`src/rtl/mem_arb_pkg.sv`:
```
// Shared types and default widths for the two-requester memory port arbiter.
package mem_arb_pkg;

   localparam int unsigned ADDR_W_DEF = 8;
   localparam int unsigned DATA_W_DEF = 16;

   typedef enum logic [1:0] {
      ST_IDLE   = 2'd0,
      ST_ACCESS = 2'd1,
      ST_RESP   = 2'd2
   } state_t;

   typedef enum logic {
      REQ_IF = 1'b0,
      REQ_DE = 1'b1
   } req_id_t;

   function automatic req_id_t other_id(input req_id_t id);
      return (id == REQ_IF) ? REQ_DE : REQ_IF;
   endfunction

endpackage

```
`src/rtl/mem_port_arb_pick.sv`:
```
// Combinational winner choice between fetch and data requesters.
// MEM_ARB_RR_EN: ties go to the requester named by prio, otherwise data always wins.
module arb_pick
   import mem_arb_pkg::*;
(
`ifdef MEM_ARB_RR_EN
   input  req_id_t prio,
`endif
   input  logic    if_req,
   input  logic    de_req,
   output logic    any_c,
   output req_id_t win_c
);

   always_comb begin
      any_c = if_req | de_req;
      win_c = REQ_DE;
      if (if_req && !de_req) begin
         win_c = REQ_IF;
      end
`ifdef MEM_ARB_RR_EN
      else if (if_req && de_req) begin
         win_c = prio;
      end
`endif
   end

endmodule

```
`src/rtl/mem_port_arb.sv`:
```
// Single-port synchronous memory arbiter: fetch and data requesters, IDLE/ACCESS/RESP FSM.
// MEM_ARB_RR_EN selects round-robin tie resolution instead of fixed data priority.
module mem_port_arb
   import mem_arb_pkg::*;
#(
   parameter int unsigned ADDR_W = ADDR_W_DEF,
   parameter int unsigned DATA_W = DATA_W_DEF
) (
   input  logic              clk,
   input  logic              rst,
   input  logic              if_req,
   input  logic [ADDR_W-1:0] if_addr,
   output logic              if_gnt,
   output logic              if_valid,
   input  logic              de_req,
   input  logic              de_we,
   input  logic [ADDR_W-1:0] de_addr,
   input  logic [DATA_W-1:0] de_wdata,
   output logic              de_gnt,
   output logic              de_valid,
   output logic [DATA_W-1:0] rdata,
   output logic [ADDR_W-1:0] mem_addr,
   output logic [DATA_W-1:0] mem_wdata,
   output logic              mem_we,
   input  logic [DATA_W-1:0] mem_rdata,
   output logic              busy
);

   state_t            state, state_nxt;
   req_id_t           win_q, win_nxt;
   logic              we_q, we_nxt;
   logic [ADDR_W-1:0] addr_nxt;
   logic [DATA_W-1:0] wdata_nxt;
   logic [DATA_W-1:0] rdata_nxt;
   logic              mem_we_nxt;
   logic              if_gnt_nxt, de_gnt_nxt;
   logic              if_valid_nxt, de_valid_nxt;
   logic              busy_nxt;
   logic              arb_en;
   logic              any_c;
   req_id_t           win_c;

`ifdef MEM_ARB_RR_EN
   req_id_t           ptr_q, ptr_nxt;
`endif

   arb_pick u_pick (
`ifdef MEM_ARB_RR_EN
      .prio   (ptr_q),
`endif
      .if_req (if_req),
      .de_req (de_req),
      .any_c  (any_c),
      .win_c  (win_c)
   );

   // Next state and next registered outputs; mem_addr/mem_wdata double as the latched operands
   always_comb begin
      state_nxt    = state;
      win_nxt      = win_q;
      we_nxt       = we_q;
      addr_nxt     = mem_addr;
      wdata_nxt    = mem_wdata;
      rdata_nxt    = rdata;
      mem_we_nxt   = 1'b0;
      if_gnt_nxt   = 1'b0;
      de_gnt_nxt   = 1'b0;
      if_valid_nxt = 1'b0;
      de_valid_nxt = 1'b0;
      arb_en       = 1'b0;
`ifdef MEM_ARB_RR_EN
      ptr_nxt      = ptr_q;
`endif

      case (state)
         ST_IDLE: begin
            arb_en = 1'b1;
         end
         ST_ACCESS: begin
            state_nxt = ST_RESP;
         end
         ST_RESP: begin
            arb_en = 1'b1;
            if (!we_q) begin
               rdata_nxt = mem_rdata;
            end
            if (win_q == REQ_DE) begin
               de_valid_nxt = 1'b1;
            end else begin
               if_valid_nxt = 1'b1;
            end
         end
         default: begin
            state_nxt = ST_IDLE;
         end
      endcase

      // Arbitration at the IDLE edge or the RESP-end edge
      if (arb_en) begin
         state_nxt = ST_IDLE;
         if (any_c) begin
            state_nxt = ST_ACCESS;
            win_nxt   = win_c;
`ifdef MEM_ARB_RR_EN
            ptr_nxt   = other_id(win_c);
`endif
            if (win_c == REQ_DE) begin
               addr_nxt   = de_addr;
               wdata_nxt  = de_wdata;
               we_nxt     = de_we;
               mem_we_nxt = de_we;
               de_gnt_nxt = 1'b1;
            end else begin
               addr_nxt   = if_addr;
               wdata_nxt  = '0;
               we_nxt     = 1'b0;
               if_gnt_nxt = 1'b1;
            end
         end
      end

      busy_nxt = (state_nxt != ST_IDLE);
   end

   always_ff @(posedge clk or posedge rst) begin
      if (rst) begin
         state     <= ST_IDLE;
         win_q     <= REQ_DE;
         we_q      <= 1'b0;
         mem_addr  <= '0;
         mem_wdata <= '0;
         mem_we    <= 1'b0;
         rdata     <= '0;
         if_gnt    <= 1'b0;
         de_gnt    <= 1'b0;
         if_valid  <= 1'b0;
         de_valid  <= 1'b0;
         busy      <= 1'b0;
      end else begin
         state     <= state_nxt;
         win_q     <= win_nxt;
         we_q      <= we_nxt;
         mem_addr  <= addr_nxt;
         mem_wdata <= wdata_nxt;
         mem_we    <= mem_we_nxt;
         rdata     <= rdata_nxt;
         if_gnt    <= if_gnt_nxt;
         de_gnt    <= de_gnt_nxt;
         if_valid  <= if_valid_nxt;
         de_valid  <= de_valid_nxt;
         busy      <= busy_nxt;
      end
   end

`ifdef MEM_ARB_RR_EN
   // Tie pointer names the requester preferred at the next collision
   always_ff @(posedge clk or posedge rst) begin
      if (rst) begin
         ptr_q <= REQ_DE;
      end else begin
         ptr_q <= ptr_nxt;
      end
   end
`endif

endmodule

```
`config.mk`:
```
export PLATFORM = asap7
export DESIGN_NAME = mem_port_arb
export DESIGN_NICKNAME = d
export VERILOG_FILES = /design/src/rtl/mem_arb_pkg.sv /design/src/rtl/mem_port_arb_pick.sv /design/src/rtl/mem_port_arb.sv
export SDC_FILE = /design/constraint.sdc
export NUM_CORES = 1
export LEC_CHECK = 0
export ABC_AREA = 1
export BUFFER_PORTS_ARGS = -buffer_cell BUFx3_ASAP7_75t_R
export CAP_MARGIN = 20
export CORE_UTILIZATION = 45
export CORNER = BC
export CTS_BUF_LIST = BUFx4_ASAP7_75t_R
export DETAILED_ROUTE_END_ITERATION = 10
export MAX_ROUTING_LAYER = M5
export PLACE_DENSITY_LB_ADDON = 0.12
export SLEW_MARGIN = 20
export SYNTH_ARGS = -nofsm -noshare
export SYNTH_HDL_FRONTEND = slang
export SYNTH_SLANG_ARGS = --single-unit
```
`constraint.sdc`:
```
# times in ps, capacitances in fF
create_clock -name clk -period 220 [get_ports clk]
set_clock_uncertainty 20 [all_clocks]
set_input_delay 11 -clock clk [delete_from_list [all_inputs] [get_ports clk]]
set_output_delay 11 -clock clk [all_outputs]
set_load 2 [all_outputs]
```
==> out/metrics.cfg <==
[worst_setup_path]
startpoint = state[0]
path_class = reg2reg
end_kind = flop
r2r_slack_ps = 20
crit_path_max_fanout = 16
critPathLaunchType = flop
crit_arrival_ps = 211
r2r-start = state[0]
critical_path_required_ps = 231

[placed_design]
port_buffers = 98
place_hpwl_um = 539
globalplace.congestion = 0.532
place_ws_ps = 40.9

[grt]
grt_first_pass_wirelength_um = 1360
grt_pass1_vias = 3197
gr-total-overflow = 0
track_usage = 0.108
grt_max_degree = 24

[pwr]
p_per_area_nw_per_um2 = 19500
leakagePower_nw = 33.4
ir_drop_uv = 5570

[detailed_routing]
first_pass_iters = 4
routedWlPerCell_um = 1.36
drc_errors = 0
vias_per_cell = 5.12
dr_total_vias = 3412
dr.first_iter.drc_count = 71
ant_nets = 0
drt_wl_total_um = 907

[cells_and_area]
num_antenna_cells = 0
seq_area_sq_um = 19.0
multi_input_area_sq_um = 14.2
layout.nets = 652
drive_above_1_share = 0.568
nFillCells = 394
areaGrowthSynthToFinish_pct = 71.1

[cts]
cts_made_buffers = 5
clock_tree.buffer_depth = 2
path_clk_slew_ps = 22
clock_latency_ps = 43
cts_root_buffer = BUFx4
cts_tree = built
postCtsSetupBuffers = 0
htree_levels = 2
cts_sinks = 50

[synth]
syn_inst = 255
synth-seq-area-share = 0.499
synth.distinct_cells = 20
post-synth-top-area-cell = DFFASRHQNx1
synth_area_per_cell_sq_um = 0.149
yosysWarningCount = 1
synthArstFlopShare = 1.00
synth.top_cell.area_share = 0.499
ys.flop_type = DFFASRHQNx1
netlist_area_sq_um = 38.0
synth.area.top_cells = DFFASRHQNx1, NAND2x2, INVx1
synth-seq-cells = 50

[min_path]
hold_path.class = in2reg
hp-start = de_wdata[5]

[sta]
clock.fmax_ghz = 5.00
finalSetupViolCount = 0
tns_ps = 0
fin_crit_sh = 0.909
hold_viol_final = 0
worst_pin_slew_ps = 77.5
period_needed_ps = 200
max_slew_margin = 0.758
maxSlewViolCount = 0
fin_ws_ps = 19.9
hold_ws_ps = 2.38
rsz0062_at_grt = false

[floorplanning]
die_x_um = 11.2
core_area_sq_um = 81.3
initial_core_util = 0.467
die-area_sq_um = 125
io_pins = 99
placementRows = 33
fp.dieH_um = 11.2

[job]
maxCapViolCount = 0

[outcome]
status = finished clean

[state kept, by name (all words and copies together), names as in the netlist]
name	flops
busy	1
de_gnt	1
de_valid	1
if_gnt	1
if_valid	1
mem_addr	8
mem_wdata	16
mem_we	1
rdata	16
state	2
we_q	1
win_q	1
[power by group]
group          switching [mW]  internal (mW)
Combinational           0.323          0.329
Clock                   0.107         0.0686
Sequential             0.0450          0.395
Total                   0.475          0.792
[critical path, stage by stage, from the launching register on]
cell and delay (ps):
DFFASRHQNx1 61, INVx8 8, NOR2x2 10, BUFx3 35, NAND3x1 10, BUFx2 18
NAND2x2 8, BUFx2 13
[worst paths after layout]
check                                to  cells past startpoint
hold / removal             mem_wdata[5]                      7
hold reg to reg                if_valid                      1
max in group asynchronous         win_q                      6
setup / recovery               rdata[6]                      7
min in group asynchronous  mem_wdata[2]                      6
setup reg to reg               rdata[6]                      7
[layout make-up]
type                    count  area share
clock buffers               6     0.00942
multi-input cells         117       0.218
flip-flops and latches     50       0.291
well taps                  66      0.0296
clock inverters             2     0.00179
tie cells                  50      0.0336
inverters                  78      0.0570
repair buffers            297       0.359
[per-layer routing]
metal | global-route usage | vias up | routed length, um | share of wire
M2 | 0.162 | 1805 | 292 | 0.32
M4 | 0.0292 | 56 | 70 | 0.077
M6 | - | 0 | 0 | 0
M5 | 0.0239 | 0 | 41 | 0.045
M7 | - | - | 0 | 0
M1 | - | 1387 | - | -
M3 | 0.186 | 164 | 503 | 0.55
[cell usage in the layout, fill, tap and decap left out]
cell type    netlist  layout
AND3x1             4       4
AO21x1             3       3
AOI21x1            1       1
BUFx2              3     190
BUFx3              3     105
BUFx4              1       6
BUFx6f             0       2
DFFASRHQNx1       50      50
INVx1             65      65
INVx2             11      13
INVx3              1       1
INVx8              1       1
NAND2x1           28      28
NAND2x2           22      22
NAND3x1           16      16
NOR2x1             9       9
NOR2x2             1       1
OAI21x1           17      17
OAI22x1           16      16
TIEHIx1            1      50
[per-stage QoR]
step	cells	util	power (mW)	cell area, sq um
final	666	0.800	1.27	65.0
after global placement	468	0.620	0.953	50.4
after detailed placement	468	0.620	0.957	50.4
after CTS	578	0.721	1.19	58.6
after floorplan	304	-	0.783	40.2
after global routing	666	0.800	1.31	65.0
[synth_stat cells, types with 3 or more instances]
cell	instances
BUFx3	3
NAND3x1	16
DFFASRHQNx1	50
INVx2	11
NAND2x1	28
BUFx2	3
NOR2x1	9
INVx1	65
AO21x1	3
OAI22x1	16
NAND2x2	22
OAI21x1	17
AND3x1	4
[repair_timing]
| action | CTS | global route |
|---|---|---|
| gates resized for setup | 0 | 0 |
| endpoints found under the hold margin | 57 | 41 |
| hold buffers | 102 | 88 |
[logic make-up (layout without fill, tap and decap cells)]
| kind of cell | after synthesis | after routing | synth area share |
|---|---|---|---|
| buffers and inverters | 87 | 383 | 0.127 |
| and+or+nand+nor | 80 | 80 | 0.250 |
| DFF | 50 | 50 | 0.499 |
| AOI/OAI and AO/OA | 37 | 37 | 0.124 |
| other | 1 | 50 | 0.00115 |
Note: power is estimated with default switching activity, not from simulation.
